File: src/rtl/packet_sender.sv
// Serial packet transmitter: SYNC, PID, optional 64-bit payload + CRC16, EOP, with bit stuffing and NRZI.
// Optional feature: define PACKET_SENDER_CRC_INJECT_EN to add crc_err_inject (corrupts the last CRC bit).
module packet_sender (
  input  logic        clk,
  input  logic        rst_l,
  input  logic        start,
  input  logic [3:0]  pid,
  input  logic        has_data,
  input  logic [63:0] data,
`ifdef PACKET_SENDER_CRC_INJECT_EN
  input  logic        crc_err_inject,
`endif
  output logic        dp,
  output logic        dm,
  output logic        busy,
  output logic        done
);

  typedef enum logic [2:0] {
    S_IDLE,
    S_SYNC,
    S_PID,
    S_DATA,
    S_CRC,
    S_EOP_SE0,
    S_EOP_J
  } state_e;

  localparam logic [15:0] CRC_POLY = 16'h8005;
  localparam logic [15:0] CRC_INIT = 16'hFFFF;

  // The state names the next bit to be driven, so the bit chosen this cycle
  // lands on dp/dm at the coming edge and SYNC starts right after start.
  state_e      state_q, state_d;
  logic [6:0]  bit_cnt_q, bit_cnt_d;
  logic [2:0]  ones_q, ones_d;
  logic [15:0] crc_q, crc_d;
  logic [63:0] shift_q, shift_d;
  logic [3:0]  pid_q, pid_d;
  logic        has_data_q, has_data_d;
  logic        line_q, line_d;
  logic        dp_d, dm_d, busy_d, done_d;

  logic        accept;
  logic        tx_bit;
  logic        nrzi_en;
  logic        crc_flip;
  logic        crc_fb;
  logic [15:0] crc_next;

  assign accept   = (state_q == S_IDLE) && start;
  assign crc_fb   = shift_q[63] ^ crc_q[15];
  assign crc_next = {crc_q[14:0], 1'b0} ^ ({16{crc_fb}} & CRC_POLY);

`ifdef PACKET_SENDER_CRC_INJECT_EN
  logic inject_q;

  always_ff @(posedge clk or negedge rst_l) begin
    if (!rst_l) begin
      inject_q <= 1'b0;
    end else if (accept) begin
      inject_q <= crc_err_inject;
    end
  end

  assign crc_flip = inject_q;
`else
  assign crc_flip = 1'b0;
`endif

  always_comb begin
    // NOTE: every signal written here gets a default first so no path leaves it unassigned (no latches).
    state_d    = state_q;
    bit_cnt_d  = bit_cnt_q;
    ones_d     = ones_q;
    crc_d      = crc_q;
    shift_d    = shift_q;
    pid_d      = pid_q;
    has_data_d = has_data_q;
    line_d     = line_q;
    tx_bit     = 1'b1;
    nrzi_en    = 1'b0;
    dp_d       = 1'b1;
    dm_d       = 1'b0;
    busy_d     = 1'b1;
    done_d     = 1'b0;

    case (state_q)
      S_IDLE: begin
        busy_d = 1'b0;
        if (start) begin
          pid_d      = pid;
          has_data_d = has_data;
          shift_d    = data;
          crc_d      = CRC_INIT;
          busy_d     = 1'b1;
          nrzi_en    = 1'b1;
          tx_bit     = 1'b0;
          bit_cnt_d  = 7'd1;
          state_d    = S_SYNC;
        end
      end

      S_SYNC: begin
        nrzi_en = 1'b1;
        tx_bit  = (bit_cnt_q == 7'd7);
        if (bit_cnt_q == 7'd7) begin
          bit_cnt_d = 7'd0;
          state_d   = S_PID;
        end else begin
          bit_cnt_d = bit_cnt_q + 7'd1;
        end
      end

      S_PID: begin
        nrzi_en = 1'b1;
        tx_bit  = bit_cnt_q[2] ? ~pid_q[bit_cnt_q[1:0]] : pid_q[bit_cnt_q[1:0]];
        if (bit_cnt_q == 7'd7) begin
          bit_cnt_d = 7'd0;
          ones_d    = 3'd0;
          state_d   = has_data_q ? S_DATA : S_EOP_SE0;
        end else begin
          bit_cnt_d = bit_cnt_q + 7'd1;
        end
      end

      S_DATA: begin
        nrzi_en = 1'b1;
        if (ones_q == 3'd6) begin
          // Stuffed zero: payload position and CRC stand still this cycle.
          tx_bit = 1'b0;
          ones_d = 3'd0;
        end else begin
          tx_bit  = shift_q[63];
          shift_d = {shift_q[62:0], 1'b0};
          crc_d   = crc_next;
          ones_d  = tx_bit ? ones_q + 3'd1 : 3'd0;
          if (bit_cnt_q == 7'd63) begin
            bit_cnt_d = 7'd0;
            state_d   = S_CRC;
          end else begin
            bit_cnt_d = bit_cnt_q + 7'd1;
          end
        end
      end

      S_CRC: begin
        nrzi_en = 1'b1;
        if (ones_q == 3'd6) begin
          tx_bit = 1'b0;
          ones_d = 3'd0;
          if (bit_cnt_q == 7'd16) begin
            bit_cnt_d = 7'd0;
            state_d   = S_EOP_SE0;
          end
        end else begin
          tx_bit = ~crc_q[4'd15 - bit_cnt_q[3:0]] ^ (crc_flip && (bit_cnt_q == 7'd15));
          ones_d = tx_bit ? ones_q + 3'd1 : 3'd0;
          if (bit_cnt_q == 7'd15) begin
            // Count 16 parks here until the trailing stuffed zero goes out.
            if (ones_d == 3'd6) begin
              bit_cnt_d = 7'd16;
            end else begin
              bit_cnt_d = 7'd0;
              state_d   = S_EOP_SE0;
            end
          end else begin
            bit_cnt_d = bit_cnt_q + 7'd1;
          end
        end
      end

      S_EOP_SE0: begin
        dp_d   = 1'b0;
        dm_d   = 1'b0;
        line_d = 1'b1;
        if (bit_cnt_q == 7'd1) begin
          bit_cnt_d = 7'd0;
          state_d   = S_EOP_J;
        end else begin
          bit_cnt_d = bit_cnt_q + 7'd1;
        end
      end

      S_EOP_J: begin
        line_d  = 1'b1;
        done_d  = 1'b1;
        state_d = S_IDLE;
      end

      default: begin
        state_d = S_IDLE;
        busy_d  = 1'b0;
      end
    endcase

    if (nrzi_en) begin
      line_d = tx_bit ? line_q : ~line_q;
      dp_d   = line_d;
      dm_d   = ~line_d;
    end
  end

  always_ff @(posedge clk or negedge rst_l) begin
    if (!rst_l) begin
      // NOTE: sequential state uses non-blocking assignments so every register samples pre-edge values.
      state_q    <= S_IDLE;
      bit_cnt_q  <= 7'd0;
      ones_q     <= 3'd0;
      crc_q      <= CRC_INIT;
      shift_q    <= 64'd0;
      pid_q      <= 4'd0;
      has_data_q <= 1'b0;
      line_q     <= 1'b1;
      dp         <= 1'b1;
      dm         <= 1'b0;
      busy       <= 1'b0;
      done       <= 1'b0;
    end else begin
      state_q    <= state_d;
      bit_cnt_q  <= bit_cnt_d;
      ones_q     <= ones_d;
      crc_q      <= crc_d;
      shift_q    <= shift_d;
      pid_q      <= pid_d;
      has_data_q <= has_data_d;
      line_q     <= line_d;
      dp         <= dp_d;
      dm         <= dm_d;
      busy       <= busy_d;
      done       <= done_d;
    end
  end

endmodule
File: config.mk
export PLATFORM = asap7
export DESIGN_NAME = packet_sender
export DESIGN_NICKNAME = d
export VERILOG_FILES = /design/src/rtl/packet_sender.sv
export SDC_FILE = /design/constraint.sdc
export NUM_CORES = 1
export LEC_CHECK = 0
export ABC_AREA = 0
export CORE_ASPECT_RATIO = 0.75
export CORE_MARGIN = 3
export CORE_UTILIZATION = 28
export CORNER = BC
export DETAILED_ROUTE_END_ITERATION = 16
export DONT_BUFFER_PORTS = 1
export GPL_TIMING_DRIVEN = 0
export HOLD_SLACK_MARGIN = 10.0
export SYNTH_ARGS = -nofsm -noshare
export SYNTH_HDL_FRONTEND = slang
export SYNTH_SLANG_ARGS = --single-unit
File: constraint.sdc
# times in ps, capacitances in fF
create_clock -name clk -period 300 [get_ports clk]
set_input_delay 30 -clock clk [delete_from_list [all_inputs] [get_ports clk]]
set_output_delay 30 -clock clk [all_outputs]
set_load 2 [all_outputs]
# After elaboration in Yosys (flattened, before gate mapping)
# Cells that the tools add are included.
[classes]
add_sub_neg = 3
n_mux = 53
div = 0
shifts = 0
reduce_logical = 14
n_eq_ne = 22
n_lt_le_gt_ge = 2
n_bitwise = 6
n_mul = 0
[op_table]
columns = ["op", "n"]
rows = [
  ["64-bit 2-to-1 mux", 2],
  ["64-bit case mux with 2 select lines", 1],
  ["7-bit 2-to-1 mux", 8],
  ["3-bit 2-to-1 mux", 16],
  ["7-bit case mux with 5 select lines", 1],
  ["16-bit 2-to-1 mux", 2],
  ["16-bit case mux with 2 select lines", 1],
  ["3-bit case mux with 6 select lines", 1],
  ["16-bit XOR", 1],
  ["3-bit equality test (second input constant)", 5],
  ["1-bit 2-to-1 mux", 14],
  ["2-bit inequality test (second input constant)", 6],
  ["3-bit inequality test (second input constant)", 3],
  ["3-bit case mux with 3 select lines", 1],
  ["9-bit AND reduction", 1],
  ["7-bit by 1-bit adder with 7-bit output (second input constant)", 1],
  ["7-bit by 1-bit equality test with 1-bit output (second input constant)", 1],
  ["7-bit by 3-bit equality test with 1-bit output (second input constant)", 1],
  ["7-bit by 4-bit equality test with 1-bit output (second input constant)", 1],
  ["7-bit by 5-bit equality test with 1-bit output (second input constant)", 1],
  ["7-bit by 6-bit equality test with 1-bit output (second input constant)", 1],
  ["3-bit by 2-bit equality test with 1-bit output (second input constant)", 2],
  ["6-bit OR reduction", 1],
  ["4-bit by 5-bit < comparator with 1-bit output (second input constant)", 1],
  ["other kinds (20)", 27],
]
[word_totals]
elab_cells = 112
ram_bits = 0
rom_bits = 0
n_memories = 0
latchBits = 0
in_bits = 72
regBits = 103

# Longest topological paths before layout
# Gate-level depths: netlist of run 1.
[logic_depth]
ltp_word = 9
mapped_depth = 9
mapped_depth_nobuf = 7

# Worst setup path after synthesis of run 1
# Ideal clock, no wire load.
[synth_timing]
kind = "flip-flop to flip-flop"
startpoint = "reg bit_cnt_q[1]"
endpoint = "reg state_q[0]"
slack_ps = 71.3
path_stages_with_launch = 9
path_buffers = 1
t_arrival_ps = 214.1
cell_sequence = "DFFASRHQNx1 > BUFx6f > OR5x1 > NOR2x1 > AO21x2 > AND2x2 > AND4x2 > OA21x2 > AO21x2"
[synth_via]
elab_chain_cells = 7
elab_cells_between_ends = 18
cone_classes = "1 x add/sub; 13 x eq/ne; 3 x mux; 1 x reduce/logical"
[synth_lines]
columns = ["item", "line", "text"]
rows = [
  ["start, declared", "35", "logic [6:0] bit_cnt_q, bit_cnt_d;"],
  ["start signal, assigned", "221", "bit_cnt_q <= bit_cnt_d;"],
  ["4-bit subtractor", "157", "tx_bit = ~crc_q[4'd15 - bit_cnt_q[3:0]] ^ (crc_flip && (bit_cnt_q == 7'd15));"],
  ["1-bit binary-select mux with 4-bit select", "157", ""],
  ["1-bit 2-to-1 mux (implied by the code)", "157", ""],
  ["3-bit 2-to-1 mux", "158", "ones_d = tx_bit ? ones_q + 3'd1 : 3'd0;"],
  ["3-bit equality test", "161", "if (ones_d == 3'd6) begin"],
  ["3-bit inequality test (no line)", "n/a", ""],
  ["9-bit AND reduction (no line) *", "n/a", ""],
  ["end signal, assigned", "220", "state_q <= state_d;"],
  ["end, declared", "34", "state_e state_q, state_d;"],
]
# Every way passes the cells marked *; elsewhere a longest branch is shown, timed or not. The select of a mux whose other input is x is not followed.
# A chain may end at the register's enable or synchronous reset.

# Worst setup path after layout of run 1
[layout_timing]
startpoint = "reg state_q[0]"
endpoint = "reg shift_q[17]"
[layout_via]
elab_chain_cells = 3
elab_cells_between_ends = 7
cone_classes = "3 x eq/ne; 1 x mux; 3 x reduce/logical"
[layout_lines]
columns = ["item", "line", "text"]
rows = [
  ["3-bit by 2-bit equality test with 1-bit output / 3-bit zero test (equally long branches)", "88", "case (state_q)"],
  ["2-bit inequality test (no line) / 2-bit nonzero test (equally long branches)", "n/a", ""],
  ["3-bit AND reduction (no line)", "n/a", ""],
  ["end signal, assigned", "224", "shift_q <= shift_d;"],
  ["end, declared", "38", "logic [63:0] shift_q, shift_d;"],
]
# Parallel ways exist; a longest one is shown, timed or not.

==> results of run 1 <==
stage by stage:
step	util (%)	std cells	hold slack [ps]
2_1_floorplan	-	655	4.21
3_3_place_gp	31.4	763	21.2
3_5_place_dp	31.4	763	21.1
4_1_cts	35.9	929	12.0
5_1_grt	35.9	929	12.9
6_report	35.9	929	13.8
placed cells by master, fill, tap and decap left out, types with 2 or more instances in the layout:
cell,instances
AND2x2,15
BUFx8,2
AOI22x1,2
BUFx6f,2
XNOR2x1,2
AOI21x1,79
INVx3,2
BUFx4,9
DFFASRHQNx1,103
NOR2x1,10
TIEHIx1,103
OA21x2,13
NAND2x1,76
AO21x2,4
BUFx2,180
NAND3x1,2
OR4x1,5
AND3x1,24
AND5x1,3
AND4x1,2
INVx1,31
OAI21x1,3
AO21x1,21
XNOR2x2,5
OR2x2,7
OA211x2,72
OR3x1,15
OA33x2,3
OA22x2,3
BUFx3,10
kinds of logic after synthesis:
group           count (synthesis)  share of synthesized area [%]
flops                         103                           46.8
other cells                     1                         0.0525
compound gates                203                           27.7
buf+inv                        74                           5.74
xor+xnor                        7                           1.38
simple gates                  165                           18.3
how the worst max path moves through the flow:
stage | start | end | slack, ps | depth (start not counted)
floorplan | bit_cnt_q[1]$_DFFE_PN0P_ | state_q[0]$_DFFE_PN0P_ | 71 | 8
global placement | state_q[1]$_DFFE_PN0P_ | shift_q[60]$_DFFE_PN0P_ | 54 | 8
finish | state_q[0]$_DFFE_PN0P_ | shift_q[17]$_DFFE_PN0P_ | 44 | 9
detailed placement | state_q[1]$_DFFE_PN0P_ | shift_q[59]$_DFFE_PN0P_ | 54 | 8
global route | state_q[0]$_DFFE_PN0P_ | shift_q[17]$_DFFE_PN0P_ | 33 | 9
CTS | state_q[0]$_DFFE_PN0P_ | shift_q[17]$_DFFE_PN0P_ | 46 | 9
flip-flops by register name (all words and copies together), names as in the netlist:
signal / cells
line_q: 1
bit_cnt_q: 7
done: 1
dm: 1
dp: 1
ones_q: 3
busy: 1
crc_q: 16
state_q: 3
pid_q: 4
has_data_q: 1
shift_q: 64
worst max-delay path: stages (launching register included):
cell and delay, ps:
DFFASRHQNx1 46, BUFx3 22, NOR2x1 21, NAND2x2 21, BUFx2 30, BUFx2 34, NAND2x1 9, BUFx2 15
OA211x2 28, AOI21x1 9
final cells by class:
class | instances | share of cell area [%]
multi-input cells | 375 | 38.0
flip-flops and latches | 103 | 37.5
repair buffers | 150 | 10.6
tie cells | 103 | 4.33
plain buffers | 43 | 3.29
well taps | 108 | 3.03
inverters | 31 | 1.30
clock buffers | 11 | 1.28
clock inverters | 5 | 0.659
timing repair:
action                                 CTS  global route
hold buffers                           150             0
setup endpoints to repair                0             0
endpoints found under the hold margin  174             0
routing by layer:
metal	part of all wire (%)	wire, µm
M3	41	820
M7	0	0
M4	12	239
M6	0	0
M2	43	853
M5	4.2	84
where the power goes:
group          internal (mW)  switching, mW  leakage [nW]  total [mW]
combinational          0.691          0.759          40.4        1.45
clock                  0.123          0.189          1.43       0.311
sequential             0.836          0.173          12.5        1.01
total                   1.65           1.12          54.3        2.77
==> impl_metrics.yaml, run 1 <==
detailed_routing:
  wl_per_cell_um: 2.15
  drtAntennaViolNets: 0
  drtIter0Drc: 223
  num_vias: 6382
  wl_um: 2000
  viasPerCell: 6.87
  drc: 0
  drt_pass1_iterations: 4
worst_setup_path:
  r2r_end: "shift_q[17]$_DFFE_PN0P_"
  reg2reg_depth: 9
  path_class: "flip-flop to flip-flop"
  rrSetupSlack_ps: 44
  crit_fanout: 10
  arrival_ps: 293
  reg2reg_from: "state_q[0]$_DFFE_PN0P_"
  cp.required_ps: 337
  setup.worst_path.end_class: "flip-flop"
  start_kind: "flip-flop"
power_and_ir_drop:
  leakagePower_nw: 54.3
  peakVddDrop_mv: 6.77
  finalPower_mw: 2.77
  cellPowerDensity_mw_per_mm2: 26600
worst_hold_path:
  hp-start: "start"
  whs_path_depth: 4
  min_to: "busy$_DFF_PN0_"
  hold_path_class: "input port to flip-flop"
clock_tree:
  insertion_delay_ps: 51
  cts_num_sinks: 103
  numCtsBuffers: 9
  cts_root_buf: "BUFx4"
  clk_path_buf_depth: 2
  cts_tree: "done"
  cts.clk_slew.worst_paths_ps: 24
  htree_levels: 3
  post_cts.repair.setup_buffers: 0
grt:
  grt_usage_pct: 4.37
  grt.m2_usage_pct: 10.9
  gr-total-overflow: 0
  grt_pass1_vias: 5619
  grt.m3_usage_pct: 7.11
  use_m4_pct: 2.31
  grt_busiest_layer: "M2"
  grt_pass1_wl_um: 3080
  grt_max_degree: 72
floorplan:
  start_util_pct: 28.8
  core-area_um2: 290
  fp-row-count: 54
  pin_count: 76
  dieArea_um2: 543
  chipHeight_um: 20.9
  die_w_um: 25.9
timing:
  skew_ps: 4.08
  hold_viol: 0
  slew_headroom_pct: 47.8
  fin_ws_ps: 43.7
  layout_min_cycle_time_ps: 256
  fmax_mhz: 3900
  setup_viol: 0
  rsz0062_at_grt: "no"
  tightest_slew_ps: 167
  finalMaxSlewViolations: 0
  setup_tns_ps: 0
  period_share_pct: 85.4
synthesis:
  yosys_warnings: 1
  ys_seq_area_share_pct: 46.8
  yosysTopAreaCell: "DFFASRHQNx1"
  synth-seq-cells: 103
  yosys-top-cells-area: "DFFASRHQNx1 (47%), AOI21x1 (11%), OA211x2 (10%)"
  synthMostInstantiatedCell: "DFFASRHQNx1"
  netlist_area_um2: 83.4
  synthArstFlopShare_pct: 100
  synthTopCellsByCount: "DFFASRHQNx1 (103), AOI21x1 (79), NAND2x1 (76)"
  synth_top_area_share_pct: 46.8
  synth_cell_types: 36
  synth.avg_cell_area_um2: 0.151
  postSynthCellCount: 553
  synthFlopType: "DFFASRHQNx1"
status:
  outcome: "complete, no violations"
finish:
  drive_above_1_share_pct: 40.9
  multi_input_area_um2: 39.5
  area_growth_syn_to_layout_pct: 24.8
  finalInstanceArea_um2: 104
  antenna_cells: 0
  final.fill_count: 1411
  seqCellArea_um2: 39.0
  finalNetCount: 888
placed_design:
  post-place-ws_ps: 54.3
  io_buffer_count: 0
  gp_congestion: 0.532
  dp_hpwl_um: 1430
  placed_area_um2: 91.0
job:
  max_cap_violations: 0
(Power assumes the default switching activity.)
==> run 2: changes to the inputs <==
Settings changed: CORE_UTILIZATION 28 to 59, PLACE_DENSITY set to 0.77.
==> impl_metrics.yaml, run 2 (same netlist as run 1, synthesis figures left out) <==
status:
  outcome: "complete, no violations"
detailed_routing:
  viasPerCell: 7.29
  wl_m4_um: 268
  wl_m3_um: 845
  wl_m2_um: 691
  wl_um: 1900
  num_vias: 6514
  drtAntennaViolNets: 0
  drc: 0
  drtIter0Drc: 234
  drt_pass1_iterations: 4
  wl_per_cell_um: 2.13
worst_setup_path:
  setup.worst_path.end_class: "flip-flop"
  cp.required_ps: 337
  path_class: "flip-flop to flip-flop"
  arrival_ps: 292
  start_kind: "flip-flop"
  crit_fanout: 10
clock_tree:
  htree_levels: 3
  post_cts.repair.setup_buffers: 0
  cts_tree: "done"
  cts_num_sinks: 103
  clk_path_buf_depth: 2
  cts.clk_slew.worst_paths_ps: 22
  numCtsBuffers: 9
  hold_buffers: 149
  cts_root_buf: "BUFx4"
  insertion_delay_ps: 51
placed_design:
  dp_hpwl_um: 1340
  io_buffer_count: 0
  dp.cells: 729
  gp_congestion: 0.568
  placed_area_um2: 90.0
  post-place-ws_ps: 54.8
power_and_ir_drop:
  switching_share_pct: 40.2
  clkPwrFrac_pct: 11.2
  leakagePower_nw: 54.3
  total_switching_power_mw: 1.12
  cellPowerDensity_mw_per_mm2: 27000
  finalPower_mw: 2.78
  power_frac_seq_pct: 36.3
  peakVddDrop_mv: 8.81
  p_int_mw: 1.66
  combPwrFrac_pct: 52.4
grt:
  grt_usage_pct: 7.17
  grt_pass1_wl_um: 3030
  grt_pass1_vias: 5966
  gr-total-overflow: 0
  grt_max_degree: 95
finish:
  finalNonFillerCells: 894
  finalNetCount: 887
  multi_input_area_um2: 39.5
  final.fill_count: 675
  largest_reg_flops: 64
  finalInstanceArea_um2: 103
  drive_above_1_share_pct: 40.9
  reg_top3: "shift_q (64), crc_q (16), bit_cnt_q (7)"
  final_cell_mix: "BUFx2 (180), DFFASRHQNx1 (103), TIEHIx1 (103)"
  largest-register: "shift_q"
  area_growth_syn_to_layout_pct: 23.3
  post-route-util_pct: 75.3
  antenna_cells: 0
  final_common_cell: "BUFx2"
  seqCellArea_um2: 39.0
floorplan:
  dieArea_um2: 321
  start_util_pct: 61.1
  chipHeight_um: 16.3
  fp-row-count: 37
  die_w_um: 19.7
  core-area_um2: 136
  pin_count: 76
timing:
  fin_ws_ps: 44.8
  slew_headroom_pct: 44.8
  hold_ws_ps: 13.2
  finalMaxSlewViolations: 0
  hold_viol: 0
  setup_viol: 0
  fmax_mhz: 3920
  tightest_slew_ps: 177
  setup_tns_ps: 0
  period_share_pct: 85.1
  layout_min_cycle_time_ps: 255
  skew_ps: 3.96
  rsz0062_at_grt: "no"
worst_hold_path:
  hold_path_class: "input port to async pin"
job:
  max_cap_violations: 0
## run 2: cell types whose count changed in the layout (fill, tap and decap cells not counted)
cell	previous run	this run
INVx3	2	1
CKINVDCx6p67	1	0
INVx5	1	2
BUFx8	2	3
INVx4	1	0
## run 2: power groups by stage
stage               clock, mW  combinational [mW]  sequential (mW)
floorplan                   0                1.19             1.00
global placement            0                1.30             1.02
detailed placement          0                1.32             1.02
CTS                     0.315                1.44             1.01
global route            0.327                1.52             1.02
finish                  0.313                1.46             1.01
## run 2: worst paths after layout
check                                         start                      end  slack, ps  cells past startpoint
max                        bit_cnt_q[0]$_DFFE_PN0P_   state_q[2]$_DFFE_PN0P_         45                      8
min reg2reg                 shift_q[53]$_DFFE_PN0P_  shift_q[53]$_DFFE_PN0P_         39                      1
min                                           rst_l  shift_q[57]$_DFFE_PN0P_         13                      3
min in group clk                              start   has_data_q$_DFFE_PN0P_         14                      3
max in group asynchronous                     rst_l     crc_q[9]$_DFFE_PN1P_        198                      3
max reg2reg                bit_cnt_q[0]$_DFFE_PN0P_   state_q[2]$_DFFE_PN0P_         45                      8
## run 2: final cells by class
class,instances,share of cell area [%]
multi-input combinational,375,38.4
sequential,103,38.0
timing repair buffer,149,10.7
tie,103,4.38
buffer,43,3.33
tap,74,2.10
clock buffer,13,1.53
inverter,31,1.32
clock inverter,3,0.270
## run 2: critical path, stage by stage, from the launching register on
cell	delay (ps)
DFFASRHQNx1	55
BUFx3	26
OR5x1	36
NOR2x1	15
AO21x2	22
AND2x2	15
AND4x2	35
AND2x2	19
AO21x2	14
## run 2: layer usage
metal  global-route usage (%)  vias to the layer above  share of wire (%)
M3                       12.6                      542                 44
M2                       17.3                     3546                 36
M1                          -                     2373                  -
M5                       2.61                        0                5.1
M7                          0                        -                  0
M4                       2.86                       53                 14
M6                          0                        0                  0
==> run 3: changes to the inputs <==
Settings changed: BUFFER_PORTS_ARGS set to -buffer_cell BUFx4_ASAP7_75t_R, DONT_BUFFER_PORTS 1 to not set, PLACE_DENSITY 0.77 to 0.82.
==> impl_metrics.yaml, run 3 (same netlist as run 1, synthesis figures left out) <==
status:
  outcome: "complete, no violations"
timing:
  setup_viol: 0
  layout_min_cycle_time_ps: 255
  tightest_slew_ps: 104
  rsz0062_at_grt: "no"
  skew_ps: 3.83
  setup_tns_ps: 0
  finalMaxSlewViolations: 0
  period_share_pct: 84.9
  hold_viol: 0
  fmax_mhz: 3930
  slew_headroom_pct: 67.4
worst_setup_path:
  rrSetupSlack_ps: 45
  crit_family: "simple AND/OR/NAND/NOR gates"
  start_kind: "flip-flop"
  path_class: "flip-flop to flip-flop"
  setup.worst_path.end_class: "flip-flop"
  arrival_ps: 292
  cpPeakStageDelay_ps: 56
  cp_cell_sequence: "BUFx3 -> OR5x1 -> NOR2x1 -> AO21x2 -> AND2x2 -> AND4x2 -> AND2x2 -> AO21x2"
  cp.required_ps: 337
  crit_path_top_delay_cell: "DFFASRHQNx1"
  path_buf_inv: 1
  crit_fanout: 10
detailed_routing:
  wl_m4_um: 230
  drtAntennaViolNets: 0
  wl_m2_um: 678
  wl_um: 1830
  viasPerCell: 7.32
  wl_per_cell_um: 2.15
  drc: 0
  drt_pass1_iterations: 4
  drtIter0Drc: 242
  wl_m3_um: 788
  dr.max_layer_used: "M5"
  num_vias: 6247
power_and_ir_drop:
  total_switching_power_mw: 1.10
  cellPowerDensity_mw_per_mm2: 27000
  switching_share_pct: 39.6
  combPwrFrac_pct: 51.1
  power_frac_seq_pct: 36.4
  peakVddDrop_mv: 8.72
  p_int_mw: 1.67
  clkPwrFrac_pct: 12.5
  leakagePower_nw: 55.5
  finalPower_mw: 2.77
finish:
  final_cell_mix: "DFFASRHQNx1 (103), TIEHIx1 (103), BUFx4 (84)"
  largest_reg_flops: 64
  finalInstanceArea_um2: 102
  area_growth_syn_to_layout_pct: 22.9
  reg_top3: "shift_q (64), crc_q (16), bit_cnt_q (7)"
  antenna_cells: 0
  seqCellArea_um2: 39.0
  multi_input_area_um2: 39.5
  post-route-util_pct: 75.1
  final.fill_count: 700
  drive_above_1_share_pct: 37.7
  finalNetCount: 846
  largest-register: "shift_q"
floorplan:
  dieArea_um2: 321
  fp-row-count: 37
  start_util_pct: 61.1
  core-area_um2: 136
  pin_count: 76
  chipHeight_um: 16.3
  die_w_um: 19.7
clock_tree:
  cts_num_sinks: 103
  cts.clk_slew.worst_paths_ps: 23
  post_cts.repair.setup_buffers: 0
  cts_tree: "done"
  numCtsBuffers: 9
  insertion_delay_ps: 51
  clk_path_buf_depth: 2
  cts_root_buf: "BUFx4"
  htree_levels: 3
worst_hold_path:
  hold_path_class: "input port to flip-flop"
grt:
  grt_usage_pct: 6.80
  grt_pass1_vias: 5532
  gr-total-overflow: 0
  grt_pass1_wl_um: 2860
  grt_max_degree: 104
placed_design:
  placed_area_um2: 97.6
  io_buffer_count: 75
  dp_hpwl_um: 1370
  gp_congestion: 0.561
job:
  max_cap_violations: 0
==> run 3: changes by cell type in the layout (fill, tap and decap cells not counted), sizes merged <==
cell and change:
BUF -40, INV -1
==> run 3: what timing repair did <==
item,4_1_cts,5_1_grt
hold buffers,14,18
hold endpoints to repair,6,57
resized for setup,0,0
==> run 3: metal layers <==
metal / global-route usage [%] / up-vias
M2: 16.6 / 3387
M7: 0 / -
M1: - / 2291
M3: 11.3 / 505
M5: 3.29 / 0
M4: 2.36 / 64
M6: 0 / 0
==> run 3: power by group through the flow <==
stage	registers [mW]	clock network [mW]	logic, mW
floorplan	1.00	0	1.19
global placement	1.02	0	1.36
detailed placement	1.02	0	1.38
CTS	1.01	0.349	1.40
global route	1.02	0.363	1.47
finish	1.01	0.347	1.41
==> run 3: through the flow <==
step | setup slack, ps | std cells | hold WS, ps
2_1_floorplan | 71.3 | 655 | 4.21
3_3_place_gp | 54.1 | 804 | 38.0
3_5_place_dp | 53.4 | 804 | 38.5
4_1_cts | 48.7 | 834 | 10.2
5_1_grt | 40.2 | 853 | 10.1
6_report | 45.4 | 853 | 11.1
==> run 3: final timing paths <==
kind,from,to,cells after the start
min in group asynchronous,rst_l,line_q$_DFFE_PN1P_,4
worst min-delay path,data[21],shift_q[21]$_DFFE_PN0P_,4
max in group asynchronous,rst_l,crc_q[13]$_DFFE_PN1P_,5
worst max-delay path,bit_cnt_q[0]$_DFFE_PN0P_,state_q[2]$_DFFE_PN0P_,8
worst min register to register,shift_q[50]$_DFFE_PN0P_,shift_q[50]$_DFFE_PN0P_,1
worst max register to register,bit_cnt_q[0]$_DFFE_PN0P_,state_q[2]$_DFFE_PN0P_,8
==> run 3: cell type report <==
type,instances,share of cell area (%)
Multi-Input combinational cell,375,38.5
Timing Repair Buffer,108,10.1
Tie cell,103,4.40
Tap cell,74,2.11
Clock buffer,14,1.92
Buffer,43,3.34
Sequential cell,103,38.1
Clock inverter,2,0.185
Inverter,31,1.32
==> run 3: tightest hold or removal path, cell delays in order <==
cell and delay [ps]:
BUFx4 16, NAND2x1 8, OA211x2 17, AOI21x1 6
